===== config.mk =====
export PLATFORM = asap7
export DESIGN_NAME = fetch_stage
export DESIGN_NICKNAME = d
export VERILOG_FILES = /design/src/rtl/fetch_stage.sv
export SDC_FILE = /design/constraint.sdc
export NUM_CORES = 1
export LEC_CHECK = 0
export ABC_AREA = 1
export BUFFER_PORTS_ARGS = -buffer_cell BUFx3_ASAP7_75t_R
export CELL_PAD_IN_SITES_DETAIL_PLACEMENT = 1
export CELL_PAD_IN_SITES_GLOBAL_PLACEMENT = 1
export CORE_ASPECT_RATIO = 0.75
export CORE_MARGIN = 1
export CORE_UTILIZATION = 40
export CORNER = WC
export CTS_CLUSTER_SIZE = 10
export DETAILED_ROUTE_END_ITERATION = 6
export GPL_TIMING_DRIVEN = 0
export PLACE_DENSITY = 0.79
export SETUP_SLACK_MARGIN = 30.0
export SKIP_CTS_REPAIR_TIMING = 1
export SYNTH_ARGS = -nofsm -noshare
export SYNTH_HDL_FRONTEND = slang
export SYNTH_SLANG_ARGS = --single-unit

===== constraint.sdc =====
# times in ps, capacitances in fF
create_clock -name clk_i -period 580 [get_ports clk_i]
set_input_delay 29 -clock clk_i [delete_from_list [all_inputs] [get_ports clk_i]]
set_output_delay 29 -clock clk_i [all_outputs]
set_load 1 [all_outputs]

===== src/rtl/fetch_stage.sv =====
// Instruction-fetch stage: PC register, IF/ID register and a one-entry skid buffer.
// Optional FETCH_STALL_CNT_EN adds a saturating 16-bit stall-cycle counter on stall_cnt_o.
module fetch_stage #(
    parameter int                 ADDR_W   = 32,
    parameter int                 INSTR_W  = 32,
    parameter logic [ADDR_W-1:0]  RESET_PC = '0
) (
    input  logic               clk_i,
    input  logic               rst_i,
    input  logic               start_i,
    input  logic               stall_i,
    input  logic               branch_i,
    input  logic [ADDR_W-1:0]  branch_target_i,
    output logic               imem_req_o,
    output logic [ADDR_W-1:0]  imem_addr_o,
    input  logic               imem_ack_i,
    input  logic [INSTR_W-1:0] imem_data_i,
    output logic [ADDR_W-1:0]  if_id_pc_o,
    output logic [INSTR_W-1:0] if_id_instr_o,
    output logic               if_id_valid_o,
    output logic               fetch_busy_o
`ifdef FETCH_STALL_CNT_EN
    ,output logic [15:0]       stall_cnt_o
`endif
);

    typedef enum logic [1:0] {S_IDLE, S_FETCH, S_HOLD} state_e;

    state_e              state_q, state_d;
    logic [ADDR_W-1:0]   pc_q, pc_d;
    logic [ADDR_W-1:0]   if_id_pc_q, if_id_pc_d;
    logic [INSTR_W-1:0]  if_id_instr_q, if_id_instr_d;
    logic                if_id_valid_q, if_id_valid_d;
    logic [INSTR_W-1:0]  buf_instr_q, buf_instr_d;
    logic                busy_q;
    logic [ADDR_W-1:0]   branch_tgt;
    logic                unused_tgt_bits;

    assign branch_tgt      = {branch_target_i[ADDR_W-1:2], 2'b00};
    assign unused_tgt_bits = ^branch_target_i[1:0];

    always_ff @(posedge clk_i or posedge rst_i) begin
        if (rst_i) begin
            state_q <= S_IDLE;
        end else begin
            state_q <= state_d;
        end
    end

    always_comb begin
        state_d = state_q;
        unique case (state_q)
            S_IDLE: begin
                if (start_i) state_d = S_FETCH;
            end
            S_FETCH: begin
                if (branch_i)        state_d = S_FETCH;
                else if (imem_ack_i) state_d = stall_i ? S_HOLD : (start_i ? S_FETCH : S_IDLE);
            end
            S_HOLD: begin
                if (branch_i)        state_d = S_FETCH;
                else if (!stall_i)   state_d = start_i ? S_FETCH : S_IDLE;
            end
            default: state_d = S_IDLE;
        endcase
    end

    // PC is untouched while in HOLD, so the skid buffer only needs the instruction word.
    always_comb begin
        imem_req_o    = (state_q == S_FETCH);
        pc_d          = pc_q;
        if_id_pc_d    = if_id_pc_q;
        if_id_instr_d = if_id_instr_q;
        if_id_valid_d = if_id_valid_q;
        buf_instr_d   = buf_instr_q;
        unique case (state_q)
            S_IDLE: begin
                if (branch_i) begin
                    pc_d          = branch_tgt;
                    if_id_instr_d = '0;
                    if_id_valid_d = 1'b0;
                end else if (!stall_i) begin
                    if_id_instr_d = '0;
                    if_id_valid_d = 1'b0;
                end
            end
            S_FETCH: begin
                if (branch_i) begin
                    pc_d          = branch_tgt;
                    if_id_instr_d = '0;
                    if_id_valid_d = 1'b0;
                end else if (imem_ack_i && stall_i) begin
                    buf_instr_d   = imem_data_i;
                end else if (imem_ack_i) begin
                    if_id_pc_d    = pc_q;
                    if_id_instr_d = imem_data_i;
                    if_id_valid_d = 1'b1;
                    pc_d          = pc_q + ADDR_W'(4);
                end else if (!stall_i) begin
                    if_id_instr_d = '0;
                    if_id_valid_d = 1'b0;
                end
            end
            S_HOLD: begin
                if (branch_i) begin
                    pc_d          = branch_tgt;
                    if_id_instr_d = '0;
                    if_id_valid_d = 1'b0;
                end else if (!stall_i) begin
                    if_id_pc_d    = pc_q;
                    if_id_instr_d = buf_instr_q;
                    if_id_valid_d = 1'b1;
                    pc_d          = pc_q + ADDR_W'(4);
                end
            end
            default: begin
                if_id_instr_d = '0;
                if_id_valid_d = 1'b0;
            end
        endcase
    end

    always_ff @(posedge clk_i or posedge rst_i) begin
        if (rst_i) begin
            pc_q          <= RESET_PC;
            if_id_pc_q    <= '0;
            if_id_instr_q <= '0;
            if_id_valid_q <= 1'b0;
            buf_instr_q   <= '0;
            busy_q        <= 1'b0;
        end else begin
            pc_q          <= pc_d;
            if_id_pc_q    <= if_id_pc_d;
            if_id_instr_q <= if_id_instr_d;
            if_id_valid_q <= if_id_valid_d;
            buf_instr_q   <= buf_instr_d;
            busy_q        <= (state_d != S_IDLE);
        end
    end

    assign imem_addr_o   = pc_q;
    assign if_id_pc_o    = if_id_pc_q;
    assign if_id_instr_o = if_id_instr_q;
    assign if_id_valid_o = if_id_valid_q;
    assign fetch_busy_o  = busy_q;

`ifdef FETCH_STALL_CNT_EN
    logic [15:0] stall_cnt_q, stall_cnt_d;

    always_comb begin
        stall_cnt_d = stall_cnt_q;
        if (stall_i && (state_q != S_IDLE) && (stall_cnt_q != 16'hFFFF))
            stall_cnt_d = stall_cnt_q + 16'd1;
    end

    always_ff @(posedge clk_i or posedge rst_i) begin
        if (rst_i) stall_cnt_q <= '0;
        else       stall_cnt_q <= stall_cnt_d;
    end

    assign stall_cnt_o = stall_cnt_q;
`endif

endmodule


==> flow_summary_export.csv, run 1 <==
group,metric,value,unit
worst_setup_path,reg_to_reg_setup_timing_slack,53,ps
cts,clock_sinks,128,
timing,relSlewSlack,57.2,%
synth,ys_ff_latch,128,
place,gp_routability_congestion,0.580,
finish,layout.cells.non_filler,1413,
die,die_height,16.0,µm
timing,timing_max_transition_violations_final,0,
finish,layout_commonest_cell,"BUFx2_ASAP7_75t_R",
die,die_area,331,µm²
routing,drt_iter0_markers,175,
grt,first_global_vias,7529,
timing,grt_setup_unrepaired,"false",
min_path,timing.hold.worst.class,"primary input to register",
synth,synthDistinctLibCells,26,
worst_setup_path,critical_path.max_stage_delay,112,ps
timing,max_freq,1900,MHz
cts,clk_latency,126,ps
synth,synth.yosys.warnings,1,
cts,tritoncts,"done",
routing,firstDrtPassIters,4,
place,numPlacedInstances,1165,
die,pin_count,169,
synth,yosys-top-cells-area,"DFFASRHQNx1_ASAP7_75t_R (46%), NOR2x1_ASAP7_75t_R (11%), AO21x1_ASAP7_75t_R (6.3%), INVx1_ASAP7_75t_R (5.9%), OAI21x1_ASAP7_75t_R (5.8%)",
flow_run,max_cap_viol_count,0,
worst_setup_path,path_depth,10,
die,floorplan.initialDensity,40.8,%
synth,seq_area_frac_synth,46.4,%
cts,cts_inserted_buffers,17,
routing,routed_wl,2990,µm
power,sum_of_internal_switching_and_leakage_power,0.000998,W
timing,setup-violations-final,0,
finish,fraction_of_final_layout_cells_sized_beyond_drive_strength_1,37.3,%
routing,detailroute.via_count,9007,
power,power.density_cell_area,6680,mW/mm²
worst_setup_path,timing.critical_path.required,672,ps
synth,postSynthCellCount,769,
worst_setup_path,timing.reg2reg.worst_path_depth,10,
worst_setup_path,worst-setup-path-type,"register to register",
grt,globalRoute.totalOverflow,0,
finish,fillerInstances,1999,
worst_setup_path,path_delay_family,"buffers and inverters",
synth,yosysTopAreaCellShare,46.4,%
routing,post_drt_wl_per_cell,2.12,µm
synth,synth_top_area_cell,"DFFASRHQNx1_ASAP7_75t_R",
routing,drc,0,
place,dp.final_hpwl,2040,µm
die,die_w,20.7,µm
routing,m4RoutedLength,253,µm
power,static_power_due_to_leakage,1540,nW
synth,syn_area,105,µm²
worst_setup_path,timing.critical_path.cells,"INVx2, AND2x2, INVx1, NAND2x1, NAND2x1, NOR2x2, BUFx2, OAI21x1, BUFx2, OAI21x1",
timing,final-hold-violation-count,0,
timing,fin_setup_tns,0,ps
finish,most-common-layout-cells,"BUFx2_ASAP7_75t_R (257), BUFx3_ASAP7_75t_R (164), INVx1_ASAP7_75t_R (140), DFFASRHQNx1_ASAP7_75t_R (128), TIEHIx1_ASAP7_75t_R (128)",
die,fp-row-count,51,
finish,antenna_cells_inserted,0,
grt,grt_first_pass_wirelength,4080,µm
die,core,257,µm²
timing,post-route-period-util,90.9,%
grt,grt_start_max_net_pins,53,
timing,fin_worst_skew,7.43,ps
cts,ctsLongestPathBuffers,2,
cts,clock_tree.root_cell,"BUFx4_ASAP7_75t_R",
timing,layout_min_cycle_time,527,ps
timing,timing_worst_slew_pin_value,137,ps
min_path,worst_hold_path.num_cells,6,
worst_setup_path,cp.arrival,619,ps
timing,final.hold.worst_slack,8.16,ps
worst_setup_path,crit_path_buffers_inverters,4,
cts,path_clk_slew,23,ps
routing,postRouteAntennaNets,0,
place,numPortBuffers,162,
cts,htreeDepth,4,
routing,vias_per_cell,6.37,
finish,syn_to_final_growth,42.8,%
run_status,run_status,"complete, no violations",
grt,global_route.usage.total,9.82,%
worst_setup_path,crit_path_start_kind,"register",
routing,wl_m3,1430,µm
power,worst_ir_drop_vdd,2280,µV
synth,syn-mean-instance-area,0.136,µm²
synth,synth-async-reset-ratio,100,%
routing,m2_length,1220,µm
worst_setup_path,critPathSlowestCell,"DFFASRHQNx1_ASAP7_75t_R",
worst_setup_path,critical_path_peak_fanout,10,
worst_setup_path,setup.worst_path.end_class,"register",
finish,final_nets,1368,
synth,postSynth.topFlopCell,"DFFASRHQNx1_ASAP7_75t_R",
[final timing paths]
path	end	start
max	imem_addr_o[13]$_DFFE_PP0P_	state_q[0]$_DFF_PP0_
min	imem_addr_o[27]$_DFFE_PP0P_	branch_target_i[27]
max reg2reg	imem_addr_o[13]$_DFFE_PP0P_	state_q[0]$_DFF_PP0_
min reg2reg	if_id_instr_o[10]$_DFFE_PP0P_	if_id_instr_o[10]$_DFFE_PP0P_
max in group asynchronous	if_id_instr_o[3]$_DFFE_PP0P_	rst_i
min in group asynchronous	buf_instr_q[20]$_DFFE_PP0P_	rst_i
[synth_stat cells (all sizes together), types with 2 or more instances]
| master | n |
|---|---|
| DFFASRHQN | 128 |
| AOI22 | 34 |
| OAI21 | 52 |
| AND3 | 6 |
| AO21 | 75 |
| AND2 | 6 |
| NAND2 | 67 |
| NAND3 | 2 |
| NOR2 | 128 |
| OA21 | 7 |
| OR3 | 3 |
| AOI21 | 18 |
| OAI22 | 35 |
| AOI211 | 3 |
| BUF | 46 |
| OR2 | 7 |
| XOR2 | 3 |
| INV | 145 |
[report_power, final]
part / total (W) / internal [W] / switching, W
clock network: 0.000222 / 0.000132 / 0.0000893
registers: 0.000349 / 0.000285 / 0.0000642
logic: 0.000427 / 0.000208 / 0.000218
[area by class of cell]
class	instances	area (µm²)	share of cell area, %
Clock inverter	9	0.846	0.566
Inverter	145	6.47	4.33
Tap cell	102	2.97	1.99
Multi-Input combinational cell	448	46.1	30.9
Sequential cell	128	48.5	32.5
Clock buffer	23	4.51	3.01
Tie cell	132	5.77	3.86
Timing Repair Buffer	380	30.7	20.6
Buffer	46	3.53	2.36
[worst register-to-register path: cells and delay by family, from the launching register on]
| family | cells | stage delay [ps] |
|---|---|---|
| AOI/OAI and AO/OA | 2 | 54 |
| buffers and inverters | 4 | 174 |
| and+or+nand+nor | 4 | 155 |
| DFF | 1 | 112 |
[layer usage]
| layer | vias up | track usage (%) | share of wire, % |
|---|---|---|---|
| M1 | 3360 | - | - |
| M2 | 5032 | 24.7 | 41 |
| M3 | 508 | 17.2 | 48 |
| M4 | 107 | 3.82 | 8.5 |
| M5 | 0 | 2.98 | 3.1 |
| M6 | 0 | 0 | 0 |
| M7 | - | 0 | 0 |
[kinds of logic after synthesis]
kind of cell,Yosys count,share of synthesized area [%]
buf+inv,191,9.48
compound gates,225,25.0
simple gates,219,18.5
flops,128,46.4
other cells,2,0.0836
xor+xnor,4,0.613
[per-stage QoR]
| stage | utilization, % | worst slack (ps) | instance area, µm² |
|---|---|---|---|
| finish | 58.3 | 53.0 | 150 |
| global route | 58.3 | 38.4 | 150 |
| CTS | 52.1 | 74.8 | 134 |
| detailed placement | 50.0 | 82.3 | 128 |
| global placement | 49.7 | 84.6 | 128 |
| floorplan | - | 138 | 110 |
[flip-flops by register name, summed over array words and instances, names as in the netlist]
signal,flops
state_q,2
if_id_valid_o,1
if_id_pc_o,30
fetch_busy_o,1
if_id_instr_o,32
buf_instr_q,32
imem_addr_o,30
No activity file was read; power rests on OpenSTA's default activity.
==> inputs of run 2 (changes only) <==
--- a/config.mk
+++ b/config.mk
@@ -5,18 +5,17 @@
 export SDC_FILE = /design/constraint.sdc
 export NUM_CORES = 1
 export LEC_CHECK = 0
-export ABC_AREA = 1
 export BUFFER_PORTS_ARGS = -buffer_cell BUFx3_ASAP7_75t_R
 export CELL_PAD_IN_SITES_DETAIL_PLACEMENT = 1
 export CELL_PAD_IN_SITES_GLOBAL_PLACEMENT = 1
 export CORE_ASPECT_RATIO = 0.75
 export CORE_MARGIN = 1
-export CORE_UTILIZATION = 40
+export CORE_UTILIZATION = 44
 export CORNER = WC
 export CTS_CLUSTER_SIZE = 10
 export DETAILED_ROUTE_END_ITERATION = 6
 export GPL_TIMING_DRIVEN = 0
-export PLACE_DENSITY = 0.79
+export PLACE_DENSITY = 0.82
 export SETUP_SLACK_MARGIN = 30.0
 export SKIP_CTS_REPAIR_TIMING = 1
 export SYNTH_ARGS = -nofsm -noshare
==> constraint.sdc (replaced) <==
# times in ps, capacitances in fF
create_clock -name clk_i -period 490 [get_ports clk_i]
set_input_delay 24.5 -clock clk_i [delete_from_list [all_inputs] [get_ports clk_i]]
set_output_delay 24.5 -clock clk_i [all_outputs]
set_load 1 [all_outputs]
==> flow_summary_export.csv, run 2 <==
group,metric,value,unit
finish,area.sequential,48.5,µm²
power,internal_power,0.000644,W
cts,clock_sinks,128,
grt,globalRoute.totalOverflow,0,
die,die_height,15.0,µm
die,die_area,291,µm²
synth,postSynth.topFlopCell,"DFFASRHQNx1_ASAP7_75t_R",
timing,fin_worst_skew,9.59,ps
synth,synth.yosys.warnings,1,
finish,syn_to_final_growth,44.1,%
grt,grt_first_pass_wirelength,3940,µm
worst_setup_path,setup.worst_path.start,"imem_addr_o[2]$_DFFE_PP0P_",
worst_setup_path,timing.critical_path.cells,"OR5x1, OR4x1, BUFx6f, OR3x1, OR4x1, OA211x2, BUFx6f",
worst_setup_path,critical_path_peak_fanout,8,
routing,m4RoutedLength,331,µm
routing,drt_iter0_markers,215,
routing,drc,0,
timing,final-hold-violation-count,0,
synth,synthDistinctLibCells,31,
routing,detailroute.via_count,9029,
synth,syn_area,99.5,µm²
finish,fillerInstances,1733,
timing,timing_max_transition_violations_final,0,
die,die_w,19.4,µm
grt,global_route.usage.total,10.8,%
die,pin_count,169,
routing,wl_m3,1410,µm
finish,final_cell_area,143,µm²
worst_setup_path,critPathSlowestCell,"DFFASRHQNx1_ASAP7_75t_R",
worst_setup_path,crit_path_start_kind,"register",
cts,ctsLongestPathBuffers,2,
timing,timing_worst_slew_pin_value,203,ps
synth,synthMostInstantiatedCell,"INVx1_ASAP7_75t_R",
worst_setup_path,critical_path.reg2reg.startpoint,"imem_addr_o[2]$_DFFE_PP0P_",
timing,post-route-worst-setup-slack,-60.1,ps
timing,layout_min_cycle_time,550,ps
timing,grt_setup_unrepaired,"true",
place,numPlacedInstances,1091,
routing,postRouteAntennaNets,0,
power,sum_of_internal_switching_and_leakage_power,0.000971,W
synth,seq_area_frac_synth,48.8,%
grt,grt_start_max_net_pins,52,
synth,postSynthCellCount,703,
cts,clock_tree.root_cell,"BUFx4_ASAP7_75t_R",
place,numPortBuffers,162,
worst_setup_path,critical_path.max_stage_delay,121,ps
power,clock_power_share,25.8,%
place,gp_routability_congestion,0.563,
routing,m2_length,1090,µm
finish,antenna_cells_inserted,0,
worst_setup_path,cp.arrival,665,ps
place,dp.final_hpwl,1900,µm
routing,firstDrtPassIters,4,
power,power.density_cell_area,6780,mW/mm²
routing,post_drt_wl_per_cell,2.24,µm
die,fp-row-count,47,
timing,setup-violations-final,19,
cts,cts_inserted_buffers,17,
flow_run,max_cap_viol_count,0,
worst_setup_path,setup.worst_path.end_class,"register",
grt,first_global_vias,7420,
cts,clk_latency,125,ps
cts,tritoncts,"done",
synth,ys_ff_latch,128,
run_status,run_status,"finished, violations left",
synth,yosys-top-cells-area,"DFFASRHQNx1_ASAP7_75t_R (49%), OA21x2_ASAP7_75t_R (8.4%), INVx1_ASAP7_75t_R (6.2%), OAI22x1_ASAP7_75t_R (5.4%), AO21x1_ASAP7_75t_R (5.3%)",
power,worst_ir_drop_vdd,2260,µV
min_path,hold_start,"branch_target_i[18]",
timing,max_freq,1820,MHz
routing,routed_wl,2950,µm
min_path,timing.hold.worst.class,"primary input to register",
worst_setup_path,timing.critical_path.required,605,ps
finish,fraction_of_final_layout_cells_sized_beyond_drive_strength_1,45.8,%
finish,most-common-layout-cells,"BUFx2_ASAP7_75t_R (229), BUFx3_ASAP7_75t_R (183), INVx1_ASAP7_75t_R (140), DFFASRHQNx1_ASAP7_75t_R (128), TIEHIx1_ASAP7_75t_R (128)",
finish,layout_commonest_cell,"BUFx2_ASAP7_75t_R",
power,static_power_due_to_leakage,1510,nW
synth,yosys-top-cells-count,"INVx1_ASAP7_75t_R (141), DFFASRHQNx1_ASAP7_75t_R (128), OA21x2_ASAP7_75t_R (82), AO21x1_ASAP7_75t_R (60), BUFx2_ASAP7_75t_R (57)",
synth,synth_top_area_cell,"DFFASRHQNx1_ASAP7_75t_R",
timing,relSlewSlack,36.4,%
power,total_switching_power,0.000325,W
cts,htreeDepth,4,
finish,multi_input_area,40.1,µm²
worst_setup_path,worst-setup-path-type,"register to register",
finish,layout.cells.non_filler,1319,
cts,path_clk_slew,25,ps
finish,final_nets,1282,
timing,post-route-period-util,112,%
power,p_comb_share,38.5,%
synth,synth-async-reset-ratio,100,%
synth,yosysTopAreaCellShare,48.8,%
power,netSwitchingFraction,33.5,%
run_status,violations,"negative setup slack",
synth,syn-mean-instance-area,0.141,µm²
die,floorplan.initialDensity,45.4,%
routing,vias_per_cell,6.85,
power,p_seq_share,35.7,%
timing,final.hold.worst_slack,4.79,ps
die,core,219,µm²
place,placed_cell_area,123,µm²
[run 2: changes by cell type in the layout (fill, tap and decap cells not counted), moves of 23 or more]
cell                 delta
BUFx2_ASAP7_75t_R      -28
NOR2x1_ASAP7_75t_R    -117
NAND2x1_ASAP7_75t_R    -31
OA21x2_ASAP7_75t_R     +75
OAI21x1_ASAP7_75t_R    -45
OR3x1_ASAP7_75t_R      +23
[run 2: final cells by class]
cell class                 count  area share, %
sequential                   128           33.9
tie                          132           4.03
tap                           94           1.91
clock inverter                13           1.03
buffer                        62           3.72
timing repair buffer         360           20.5
inverter                     141           4.36
multi-input combinational    370           28.0
clock buffer                  19           2.62
[run 2: path summary, 6_finish.rpt]
path / end / slack [ps] / cells past startpoint
max in group asynchronous: buf_instr_q[25]$_DFFE_PP0P_ / 355 / 7
min reg2reg: if_id_valid_o$_DFFE_PP0P_ / 83 / 1
min: imem_addr_o[18]$_DFFE_PP0P_ / 5 / 6
max: imem_addr_o[26]$_DFFE_PP0P_ / -60 / 7
max reg2reg: imem_addr_o[26]$_DFFE_PP0P_ / -60 / 7
min in group asynchronous: if_id_instr_o[2]$_DFFE_PP0P_ / 21 / 6
[run 2: cells by family (layout without fill, tap and decap cells)]
kind of cell              after synthesis  after routing  synth area share, %
AOI/OAI and AO/OA                     256            256                 29.5
buffers and inverters                 203            595                 10.9
DFF                                   128            128                 48.8
and+or+nand+nor                       112            112                 10.4
other                                   2            132               0.0880
xor gates and xnor gates                2              2                0.323
[run 2: layer usage]
layer  GRT usage, %  up-vias
M1                -     3246
M6                0        2
M4             3.74      115
M5             3.31        2
M2             27.3     5013
M3             19.3      651
M7                0        -
[run 2: critical path, delay by kind of cell (launching register included)]
kind / cells / cell delay (ps)
AND/OR/NAND/NOR: 4 / 293
flip-flops: 1 / 121
buffers and inverters: 2 / 62
AO/OA/AOI/OAI: 1 / 58
[run 2: through the flow]
step | TNS (ps) | util [%] | worst slack, ps
after floorplan | -108 | - | -36.5
after global placement | -749 | 55.7 | -76.6
after detailed placement | -760 | 56.1 | -74.9
after CTS | -862 | 58.5 | -82.6
after global routing | -705 | 65.3 | -63.2
final | -622 | 65.3 | -60.1
[run 2: power groups by stage]
| stage | combinational, W | sequential (W) | clock (W) |
|---|---|---|---|
| 2_1_floorplan | 0.000223 | 0.000344 | 0 |
| 3_3_place_gp | 0.000327 | 0.000351 | 0 |
| 3_5_place_dp | 0.000332 | 0.000352 | 0 |
| 4_1_cts | 0.000334 | 0.000347 | 0.000251 |
| 5_1_grt | 0.000392 | 0.000350 | 0.000261 |
| 6_report | 0.000374 | 0.000347 | 0.000251 |
